==> src/rtl/spi_pkg.sv <==
// Shared SPI definitions for the master and slave endpoints.
// State encoding, mode encodings and counter sizing.
package spi_pkg;

  typedef enum logic {
    ST_IDLE   = 1'b0,
    ST_ACTIVE = 1'b1
  } spi_state_e;

  localparam int SPI_DATA_W = 8;

  localparam logic CPOL_LOW   = 1'b0;
  localparam logic CPOL_HIGH  = 1'b1;
  localparam logic CPHA_LEAD  = 1'b0;
  localparam logic CPHA_TRAIL = 1'b1;

  function automatic int bit_cnt_w(input int w);
    return (w > 1) ? $clog2(w) : 1;
  endfunction

endpackage

==> src/rtl/spi_sync_edge.sv <==
// Multi-flop synchronizer with rise/fall pulses on the
// synchronized level, for asynchronous SPI pins.
module spi_sync_edge #(
  parameter int STAGES = 2
) (
  input  logic i_clk,
  input  logic i_rst_n,
  input  logic i_d,
  output logic o_q,
  output logic o_rise,
  output logic o_fall
);

  logic [STAGES-1:0] r_sync;
  logic              r_prev;

  always_ff @(posedge i_clk or negedge i_rst_n) begin
    if (!i_rst_n) begin
      r_sync <= '0;
      r_prev <= 1'b0;
    end else begin
      r_sync <= {r_sync[STAGES-2:0], i_d};
      r_prev <= r_sync[STAGES-1];
    end
  end

  assign o_q    = r_sync[STAGES-1];
  assign o_rise = o_q & ~r_prev;
  assign o_fall = ~o_q & r_prev;

endmodule

==> src/rtl/spi_slave_core.sv <==
// SPI slave endpoint: oversampled sclk/ss/mosi, byte-wide
// valid/ready rx and single-entry tx buffer.
module spi_slave_core
  import spi_pkg::*;
#(
  parameter int                DATA_W      = SPI_DATA_W,
  parameter int                SYNC_STAGES = 2,
  parameter logic [DATA_W-1:0] IDLE_TX     = 8'hFF
) (
  input  logic              PCLK,
  input  logic              PRESETn,
  input  logic              cpol,
  input  logic              cpha,
  input  logic              lsbfe,
  input  logic              sclk,
  input  logic              ss,
  input  logic              mosi,
  output logic              miso,
  output logic              miso_oe,
  input  logic [DATA_W-1:0] tx_data,
  input  logic              tx_valid,
  output logic              tx_ready,
  output logic [DATA_W-1:0] rx_data,
  output logic              rx_valid,
  input  logic              rx_ready,
  output logic              rx_overrun,
  output logic              tx_underrun,
  output logic              busy
);

  localparam int CW = bit_cnt_w(DATA_W);
  localparam logic [CW-1:0] LAST = CW'(DATA_W - 1);

  function automatic logic head(
    input logic [DATA_W-1:0] b,
    input logic              lsb
  );
    return lsb ? b[0] : b[DATA_W-1];
  endfunction

  logic w_sclk_q, w_sclk_rise, w_sclk_fall;
  logic w_ss_q, w_ss_rise, w_ss_fall;

  spi_sync_edge #(.STAGES(SYNC_STAGES)) u_sclk_sync (
    .i_clk   (PCLK),
    .i_rst_n (PRESETn),
    .i_d     (sclk),
    .o_q     (w_sclk_q),
    .o_rise  (w_sclk_rise),
    .o_fall  (w_sclk_fall)
  );

  spi_sync_edge #(.STAGES(SYNC_STAGES)) u_ss_sync (
    .i_clk   (PCLK),
    .i_rst_n (PRESETn),
    .i_d     (ss),
    .o_q     (w_ss_q),
    .o_rise  (w_ss_rise),
    .o_fall  (w_ss_fall)
  );

  logic [SYNC_STAGES-1:0] r_mosi_sync;
  logic                   w_mosi;

  always_ff @(posedge PCLK or negedge PRESETn) begin
    if (!PRESETn) r_mosi_sync <= '0;
    else          r_mosi_sync <= {r_mosi_sync[SYNC_STAGES-2:0], mosi};
  end

  assign w_mosi = r_mosi_sync[SYNC_STAGES-1];

  spi_state_e        r_state;
  logic              r_cpol, r_cpha, r_lsbfe;
  logic              r_pend;
  logic [CW-1:0]     r_cnt;
  logic [DATA_W-1:0] r_tx_sh, r_rx_sh;
  logic [DATA_W-1:0] r_tx_buf, r_rx_data;
  logic              r_tx_full, r_rx_valid;
  logic              r_miso, r_oe, r_busy;
  logic              r_ovr, r_udr;

  logic              w_edge, w_lead, w_trail;
  logic              w_sample, w_shift;
  logic              w_active, w_start, w_load;
  logic              w_tx_wr, w_rx_acc;
  logic [DATA_W-1:0] w_ld_byte, w_tx_adv, w_rx_next;

  // edge class is decided by the level sclk moved to, not its direction
  assign w_edge   = (w_sclk_rise | w_sclk_fall) & ~w_ss_q;
  assign w_lead   = w_edge & (w_sclk_q != r_cpol);
  assign w_trail  = w_edge & (w_sclk_q == r_cpol);
  assign w_sample = r_cpha ? w_trail : w_lead;
  assign w_shift  = r_cpha ? w_lead : w_trail;

  assign w_active = (r_state == ST_ACTIVE);
  assign w_start  = (r_state == ST_IDLE) & w_ss_fall;
  assign w_load   = (w_start & (cpha == CPHA_LEAD))
                  | (w_active & ~w_ss_rise & w_shift & r_pend);

  assign w_tx_wr   = tx_valid & ~r_tx_full;
  assign w_rx_acc  = r_rx_valid & rx_ready;
  assign w_ld_byte = r_tx_full ? r_tx_buf : IDLE_TX;
  assign w_tx_adv  = r_lsbfe ? (r_tx_sh >> 1) : (r_tx_sh << 1);
  assign w_rx_next = r_lsbfe ? {w_mosi, r_rx_sh[DATA_W-1:1]}
                             : {r_rx_sh[DATA_W-2:0], w_mosi};

  // a load in the same cycle as a write takes the old contents
  always_ff @(posedge PCLK or negedge PRESETn) begin
    if (!PRESETn) begin
      r_tx_buf  <= '0;
      r_tx_full <= 1'b0;
      r_udr     <= 1'b0;
    end else begin
      r_udr     <= w_load & ~r_tx_full;
      r_tx_full <= w_tx_wr | (r_tx_full & ~w_load);
      if (w_tx_wr) r_tx_buf <= tx_data;
    end
  end

  always_ff @(posedge PCLK or negedge PRESETn) begin
    if (!PRESETn) begin
      r_state    <= ST_IDLE;
      r_cpol     <= CPOL_LOW;
      r_cpha     <= CPHA_LEAD;
      r_lsbfe    <= 1'b0;
      r_pend     <= 1'b0;
      r_cnt      <= '0;
      r_tx_sh    <= '0;
      r_rx_sh    <= '0;
      r_rx_data  <= '0;
      r_rx_valid <= 1'b0;
      r_miso     <= 1'b0;
      r_oe       <= 1'b0;
      r_busy     <= 1'b0;
      r_ovr      <= 1'b0;
    end else begin
      r_ovr <= 1'b0;
      if (w_rx_acc) r_rx_valid <= 1'b0;
      unique case (r_state)
        ST_IDLE: begin
          if (w_ss_fall) begin
            r_state <= ST_ACTIVE;
            r_oe    <= 1'b1;
            r_busy  <= 1'b1;
            r_cnt   <= '0;
            r_cpol  <= cpol;
            r_cpha  <= cpha;
            r_lsbfe <= lsbfe;
            r_pend  <= cpha;
            if (cpha == CPHA_LEAD) begin
              r_tx_sh <= w_ld_byte;
              r_miso  <= head(w_ld_byte, lsbfe);
            end
          end
        end
        ST_ACTIVE: begin
          if (w_ss_rise) begin
            r_state <= ST_IDLE;
            r_oe    <= 1'b0;
            r_busy  <= 1'b0;
            r_cnt   <= '0;
            r_pend  <= 1'b0;
          end else begin
            if (w_shift) begin
              if (r_pend) begin
                r_tx_sh <= w_ld_byte;
                r_miso  <= head(w_ld_byte, r_lsbfe);
                r_pend  <= 1'b0;
              end else begin
                r_tx_sh <= w_tx_adv;
                r_miso  <= head(w_tx_adv, r_lsbfe);
              end
            end
            if (w_sample) begin
              r_rx_sh <= w_rx_next;
              if (r_cnt == LAST) begin
                r_cnt      <= '0;
                r_rx_data  <= w_rx_next;
                r_rx_valid <= 1'b1;
                r_ovr      <= r_rx_valid & ~rx_ready;
                r_pend     <= 1'b1;
              end else begin
                r_cnt <= r_cnt + CW'(1);
              end
            end
          end
        end
      endcase
    end
  end

  assign miso        = r_miso;
  assign miso_oe     = r_oe;
  assign busy        = r_busy;
  assign tx_ready    = ~r_tx_full;
  assign tx_underrun = r_udr;
  assign rx_data     = r_rx_data;
  assign rx_valid    = r_rx_valid;
  assign rx_overrun  = r_ovr;

endmodule

==> config.mk <==
export PLATFORM = ihp-sg13g2
export DESIGN_NAME = spi_slave_core
export DESIGN_NICKNAME = d
export VERILOG_FILES = /design/src/rtl/spi_pkg.sv /design/src/rtl/spi_sync_edge.sv /design/src/rtl/spi_slave_core.sv
export SDC_FILE = /design/constraint.sdc
export NUM_CORES = 1
export LEC_CHECK = 0
export BUFFER_PORTS_ARGS = -buffer_cell sg13g2_buf_1
export CORE_ASPECT_RATIO = 1.1
export CORE_UTILIZATION = 35
export DETAILED_ROUTE_END_ITERATION = 16
export PLACE_DENSITY_LB_ADDON = 0.05
export SETUP_SLACK_MARGIN = 0.05
export SYNTH_ARGS = -nofsm -noshare
export SYNTH_HDL_FRONTEND = slang
export SYNTH_SLANG_ARGS = --single-unit
==> constraint.sdc <==
create_clock -name PCLK -period 1.2 [get_ports PCLK]
set_input_delay 0.24 -clock PCLK [delete_from_list [all_inputs] [get_ports PCLK]]
set_output_delay 0.24 -clock PCLK [all_outputs]
set_load 0.005 [all_outputs]
==> results.cfg, run 1 <==
[min_path]
hold_class = primary input to flip-flop
hold_depth = 1

[worst_setup_path]
required_ns = 1.33
cp.arrival_ns = 1.27
r2r_cells = 7
path_max_fanout = 5
crit_type = flip-flop to flip-flop
worst_setup_path_start_kind = flip-flop
end_kind = flip-flop

[sta]
setup_violations = 0
drv_fanout = 0
slew_headroom_pct = 90.7
fmaxAchievable_ghz = 0.875
hold_ws_ns = 0.0809
period_minus_slack_ns = 1.14
skew_ns = 0.00507
final_max_slew_viol_count = 0
min_period_over_period_pct = 95.3
rsz0062_at_grt = yes
worst_slew_pin_slew_ns = 0.233
finalHoldViolCount = 0
finalSetupTns_ns = 0

[synthesis]
yosys.area.top_type = dfrbpq_1
postSynthAreaPerCell_um2 = 21.8
synth_nets = 218
ys_seq_area_share_pct = 60.7
synth.ff_latch_count = 54
ys_top_cells_by_area = dfrbpq_1, mux2_1, o21ai_1, nand2_1, nor2_1
synth.distinct_cells = 23
synth_top_area_share_pct = 60.7
syn_inst = 200
yosysWarnings = 1
syn-cell-area_um2 = 4360

[routing]
vias = 1595
drc_errors = 0
firstDrtPassIters = 4
wl_um = 6670
drtIter0Drc = 59
postRouteAntennaNets = 0
wl_per_cell_um = 24.4
viasPerCell = 5.84

[clock_network]
cts.sinks = 54
h-tree-depth = 3
root_buffer = buf_4
cts_buffers = 9
cts_hold_buffers = 0
cts_tree = built
path_clk_slew_ns = 0.05
clockBufferDepth = 2
insertion_delay_ns = 0.23

[pwr]
internal-power_mw = 3.70
peakVddDrop_uv = 4450
switching_power_mw = 0.873
swShare_pct = 19.1
power_leakage_nw = 459
power.density_nw_per_um2 = 905
combPwrFrac_pct = 16.9
power_frac_seq_pct = 68.8
p_clk_share_pct = 14.3
finalPower_mw = 4.57

[floorplan]
rows = 30
fp.dieW_um = 141
die_y_um = 152
start_util_pct = 36.2
io_pins = 33
core-area_um2 = 12000
tapCellCount = 0
die_area_um2 = 21500

[layout]
nets = 291
final_cell_area_um2 = 5050
final_common_cell = buf_1
stdcell_count = 273
final_cell_mix = buf_1, dfrbpq_1, mux2_1, o21ai_1, nor2_1
area_delta_synth_final_pct = 15.8
post_route_cells_drive_above_1_share_pct = 10.3
antenna_cells = 0

[outcome]
outcome = finished clean

[global_routing]
grt_overflow = 0
antenna_found_initial = 0
grt_pass1_wl_um = 10900
grt_max_degree = 9
grt_pass1_vias = 1781
grt.total_usage_pct = 4.53

[placed_design]
gp_congestion = 0.504
portBuffers = 32
dp_hpwl_um = 5230
placedCellCount = 257
place_area_um2 = 4790

[job]
maxCapViolCount = 0
## through the flow
step / worst slack (ns) / util [%]
floorplan: 0.106 / -
detailed placement: -0.0319 / 39.8
global route: -0.000270 / 42.0
global placement: 0.0249 / 39.8
finish: 0.0566 / 42.0
CTS: 0.0428 / 41.4
## cells by family (layout without fill, tap and decap cells)
kind of cell | after synthesis | count (layout) | share of synthesized area [%]
flip-flops | 54 | 54 | 60.7
AND/OR/NAND/NOR | 50 | 50 | 9.90
multiplexers | 45 | 45 | 18.8
AO/OA/AOI/OAI | 31 | 31 | 6.74
buffers and inverters | 17 | 90 | 2.91
XOR/XNOR | 3 | 3 | 0.999
## routing by layer
metal | wire length, um | share of wire, % | GRT usage [%] | up-vias
Metal1 | - | - | - | 889
Metal2 | 3550 | 53 | 11.2 | 687
Metal3 | 3010 | 45 | 7.29 | 19
Metal4 | 115 | 1.7 | 0 | 0
Metal5 | 0 | 0 | 0 | -
## registers in the layout (all words and copies together), names as in the netlist, 2 cells and up
name,cells
r_tx_sh,8
u_ss_sync.r_sync,2
rx_data,8
r_rx_sh,8
r_mosi_sync,2
u_sclk_sync.r_sync,2
r_cnt,3
r_tx_buf,8
## Yosys cell counts
cell type  number
dfrbpq_1       54
mux2_1         44
o21ai_1        22
nand2_1        13
nor2_1         13
buf_1           6
inv_1           6
nand3b_1        6
a21oi_1         5
buf_2           4
nand2b_1        4
nand3_1         4
nor2b_1         3
nor3_1          3
a22oi_1         2
and2_1          2
nand4_1         2
xor2_1          2
a21o_1          1
a221oi_1        1
buf_4           1
mux2_2          1
xnor2_1         1
## power groups by stage
stage,clock [mW],sequential [mW],combinational [mW]
floorplan,0,3.10,0.586
global placement,0,3.16,0.736
detailed placement,0,3.18,0.744
CTS,0.693,3.14,0.759
global route,0.746,3.19,0.851
finish,0.655,3.14,0.772
## critical path, cell delays in order, from the launching register on
cell	delay [ns]
dfrbpq_2	0.20
xnor2_1	0.11
buf_1	0.10
mux2_1	0.17
a22oi_1	0.12
buf_8	0.12
buf_8	0.07
mux2_1	0.14
## cell type report
class                      instances  area, um2
inverter                           6       32.7
clock inverter                     2       10.9
sequential                        54       2650
timing repair buffer              73        613
clock buffer                       9        131
multi-input combinational        129       1610
fill                             745       6980
## worst paths after layout
check                                          from                   to  slack [ns]
worst max-delay path                         r_cpol           r_tx_sh[0]        0.06
worst min-delay path                             ss  u_ss_sync.r_sync[0]        0.08
worst max register to register               r_cpol           r_tx_sh[0]        0.06
worst min register to register  u_ss_sync.r_sync[0]  u_ss_sync.r_sync[1]        0.20
max in group asynchronous                   PRESETn           rx_data[4]        0.57
min in group asynchronous                   PRESETn  u_ss_sync.r_sync[0]        0.20
## what timing repair did
item	in CTS	in global routing
cloned	0	0
setup endpoints to repair	22	28
endpoints found under the hold margin	0	0
setup buffers	3	2
gates resized for setup	7	11
pin swaps	3	3
No activity file was read; power rests on OpenSTA's default activity.
==> inputs of run 2 (changes only) <==
GPL_TIMING_DRIVEN = 0   (was unset)
==> results.cfg, run 2 (same netlist as run 1, synthesis figures left out) <==
[outcome]
outcome = finished clean

[routing]
drc_errors = 0
wl_um = 6910
viasPerCell = 5.88
drtIter0Drc = 106
firstDrtPassIters = 4
wl_per_cell_um = 25.2
vias = 1612
postRouteAntennaNets = 0

[placed_design]
placedCellCount = 250
gp_congestion = 0.498
dp_hpwl_um = 5020
portBuffers = 32

[floorplan]
start_util_pct = 36.2
io_pins = 33
fp.dieW_um = 141
core-area_um2 = 12000
die_area_um2 = 21500
rows = 30
tapCellCount = 0
die_y_um = 152

[worst_setup_path]
r2r_end = rx_data[2]
cp.arrival_ns = 1.27
cpMaxStageDelayCell = dfrbpq_2
cp_num_cells = 7
cp-endpoint = rx_data[2]
crit_family = multiplexers
end_kind = flip-flop
r2r_cells = 7
worst_setup_path_start_kind = flip-flop
r2r_start = r_cpol
rrSetupSlack_ns = 0.04
required_ns = 1.32
critPathMaxStageDelay_ns = 0.19
crit_chain = xnor2_1 > mux2_2 > and2_1 > nand4_1 > buf_4 > buf_2 > mux2_1
path_max_fanout = 2
worst-path-buf-inv = 2
startpoint = r_cpol
crit_type = flip-flop to flip-flop

[job]
maxCapViolCount = 0

[global_routing]
grt_use_metal4_pct = 0
use_metal3_pct = 8.05
grt_pass1_wl_um = 11300
grt_pass1_vias = 1804
antenna_found_initial = 0
grt_max_degree = 9
grt_most_used_layer = Metal2
use_metal2_pct = 11.0
grt.total_usage_pct = 4.70
grt_overflow = 0

[clock_network]
h-tree-depth = 3
cts.sinks = 54
cts_buffers = 9
path_clk_slew_ns = 0.05
root_buffer = buf_4
cts_hold_buffers = 0
insertion_delay_ns = 0.23
clockBufferDepth = 2
cts_tree = built

[sta]
rsz0062_at_grt = yes
finalHoldViolCount = 0
slew_headroom_pct = 91.1
skew_ns = 0.00434
finalSetupTns_ns = 0
hold_ws_ns = 0.0848
final_max_slew_viol_count = 0
setup_violations = 0
fmaxAchievable_ghz = 0.865
min_period_over_period_pct = 96.3
period_minus_slack_ns = 1.16
drv_fanout = 0
worst_slew_pin_slew_ns = 0.223

[pwr]
power_leakage_nw = 459
peakVddDrop_uv = 6600
power.density_nw_per_um2 = 891

[layout]
area_delta_synth_final_pct = 17.8
nets = 292
final_common_cell = buf_1
post_route_cells_drive_above_1_share_pct = 14.2
antenna_cells = 0
stdcell_count = 274
final_cell_mix = buf_1, dfrbpq_1, mux2_1, o21ai_1, nor2_1

[min_path]
hold_class = primary input to flip-flop
## run 2: stage by stage
step	worst slack (ns)	total power [mW]	utilization [%]	area (um2)
5_1_grt	-0.0361	4.81	42.7	5140
6_report	0.0444	4.58	42.7	5140
3_3_place_gp	-0.645	3.89	38.2	4590
4_1_cts	0.0510	4.58	41.5	4990
3_5_place_dp	-0.300	3.90	39.3	4720
2_1_floorplan	0.106	3.68	-	4360
## run 2: where the power goes
group	switching, mW	internal [mW]	total [mW]
Combinational	0.321	0.478	0.799
Sequential	0.174	2.95	3.13
Clock	0.369	0.282	0.651
Total	0.864	3.71	4.58
## run 2: layout make-up
cell class | count | area, um2
timing repair buffer | 63 | 584
sequential | 54 | 2650
multi-input combinational | 129 | 1610
fill | 725 | 6890
buffer | 11 | 109
clock buffer | 9 | 131
clock inverter | 2 | 10.9
inverter | 6 | 36.3
## run 2: what timing repair did
action	in CTS	in global routing
pin swaps	3	2
setup endpoints to repair	26	36
gates resized for setup	15	21
setup buffers	10	5
cloned	0	0
## run 2: metal layers
| metal | vias up | wire, um | part of all wire (%) |
|---|---|---|---|
| Metal5 | - | 0 | 0 |
| Metal4 | 0 | 39 | 0.56 |
| Metal1 | 887 | - | - |
| Metal2 | 721 | 3520 | 51 |
| Metal3 | 4 | 3350 | 48 |
## run 2: worst min path at each step
stage / from / to / slack, ns / depth (start not counted)
3_3_place_gp: u_ss_sync.r_sync[0] / u_ss_sync.r_sync[1] / 0.19 / 0
2_1_floorplan: r_mosi_sync[0] / r_mosi_sync[1] / 0.18 / 0
6_report: ss / u_ss_sync.r_sync[0] / 0.08 / 1
4_1_cts: ss / u_ss_sync.r_sync[0] / 0.07 / 1
5_1_grt: sclk / u_sclk_sync.r_sync[0] / 0.05 / 1
3_5_place_dp: u_ss_sync.r_sync[0] / u_ss_sync.r_sync[1] / 0.19 / 0
## run 2: worst register-to-register path, delay by kind of cell, from the launching register on
| family | cells | stage delay [ns] |
|---|---|---|
| mux | 2 | 0.30 |
| simple gates | 2 | 0.23 |
| buf+inv | 2 | 0.22 |
| flops | 1 | 0.19 |
| xor+xnor | 1 | 0.12 |
==> inputs of run 3 (changes only) <==
CORE_UTILIZATION = 56   (was 35)
==> results.cfg, run 3 (same netlist as run 1, synthesis figures left out) <==
[outcome]
outcome = finished clean

[clock_network]
cts_buffers = 9
clockBufferDepth = 2
insertion_delay_ns = 0.23
cts_tree = built
path_clk_slew_ns = 0.05
h-tree-depth = 3
root_buffer = buf_4
cts.sinks = 54

[min_path]
hold_class = primary input to flip-flop
hp-start = sclk

[layout]
multi_input_area_um2 = 1620
postLayoutCoreUtil_pct = 67.7
nFillCells = 354
post_route_cells_drive_above_1_share_pct = 14.4
nets = 288
final_common_cell = buf_1
final_cell_area_um2 = 5130
area_delta_synth_final_pct = 17.7
antenna_cells = 0
final_cell_mix = buf_1, dfrbpq_1, mux2_1, o21ai_1
regArea_um2 = 2650

[sta]
finalHoldViolCount = 0
period_minus_slack_ns = 1.19
drv_fanout = 0
fmaxAchievable_ghz = 0.842
worst_slew_pin_slew_ns = 0.225
skew_ns = 0.00573
min_period_over_period_pct = 99.0
rsz0062_at_grt = yes
final_max_slew_viol_count = 0
setup_violations = 0
slew_headroom_pct = 91.0

[placed_design]
portBuffers = 32
dp_hpwl_um = 5060
gp_congestion = 0.488
place_area_um2 = 4720

[routing]
wl_per_cell_um = 25.2
drc_errors = 0
wl_um = 6800
vias = 1657
drtIter0Drc = 83
postRouteAntennaNets = 0
firstDrtPassIters = 4
viasPerCell = 6.14

[floorplan]
die_y_um = 128
start_util_pct = 57.5
core-area_um2 = 7580
fp.dieW_um = 119
tapCellCount = 0
rows = 24
die_area_um2 = 15200
io_pins = 33

[worst_setup_path]
critPathMaxStageDelay_ns = 0.22
worst_setup_path_start_kind = flip-flop
crit_type = flip-flop to flip-flop
r2r_start = r_cpol
required_ns = 1.30
end_kind = flip-flop
crit_chain = xnor2_1 > mux2_2 > a22oi_1 > buf_2 > buf_8 > buf_16 > nand2_2 > o21ai_1
cpMaxStageDelayCell = mux2_2
startpoint = r_cpol
cp.arrival_ns = 1.29
path_max_fanout = 8

[global_routing]
grt_pass1_vias = 1762
grt_pass1_wl_um = 11200
grt_max_degree = 9
grt_overflow = 0
antenna_found_initial = 0
grt.total_usage_pct = 6.75

[pwr]
peakVddDrop_uv = 6080
power.density_nw_per_um2 = 896
finalPower_mw = 4.60
power_leakage_nw = 184

[job]
maxCapViolCount = 0
[run 3: cell types whose count changed in the layout (fill, tap and decap cells not counted)]
| cell | change |
|---|---|
| buf_1 | -4 |
| buf_2 | -2 |
| buf_4 | +1 |
| buf_8 | +1 |
| dfrbpq_1 | +1 |
| dfrbpq_2 | -1 |
| nor3_1 | -1 |
| nor3_2 | +1 |
[run 3: layout make-up]
type,count,area share [%]
inverter,6,0.707
timing repair buffer,59,11.2
buffer,11,2.12
multi-input combinational,129,31.6
clock buffer,9,2.55
sequential,54,51.6
clock inverter,2,0.212
[run 3: timing repair]
action                                  in CTS  in global routing
endpoints found under the setup margin      26                 28
hold buffers                                 0                  0
pin swaps                                    4                  4
setup buffers                                8                  1
resized for setup                           22                 13
[run 3: critical path, delay by kind of cell (launching register included)]
family	cells	cell delay (ns)
flip-flops	1	0.20
XOR/XNOR	1	0.14
AO/OA/AOI/OAI	2	0.17
multiplexers	1	0.22
buffers and inverters	3	0.28
AND/OR/NAND/NOR	1	0.05
[run 3: metal layers]
metal,vias to the layer above,GRT usage (%),routed length [um]
Metal5,-,0,0
Metal4,0,0,116
Metal3,31,9.78,2890
Metal2,743,18.3,3790
Metal1,883,-,-
[run 3: metrics by stage]
step / instances / setup WS, ns / setup TNS, ns / hold slack (ns)
floorplan: 200 / 0.106 / 0 / 0.184
global placement: 232 / -0.502 / -27.02 / 0.185
detailed placement: 250 / -0.340 / -4.54 / 0.188
CTS: 269 / 0.0210 / 0 / 0.0718
global route: 270 / -0.0415 / -0.332 / 0.0561
finish: 270 / 0.0119 / 0 / 0.0838
[run 3: worst paths after layout]
path	endpoint	slack, ns	cells after the start
max in group asynchronous	rx_data[1]	0.54	3
min in group asynchronous	u_ss_sync.r_sync[0]	0.36	2
max	r_tx_sh[5]	0.01	8
min reg2reg	r_mosi_sync[1]	0.20	0
min	u_sclk_sync.r_sync[0]	0.08	1
max reg2reg	r_tx_sh[5]	0.01	8
[run 3: power by group]
part	total, mW	switching [mW]	internal, mW
logic	0.804	0.331	0.474
registers	3.14	0.188	2.95
clock network	0.652	0.370	0.282
total	4.60	0.888	3.71
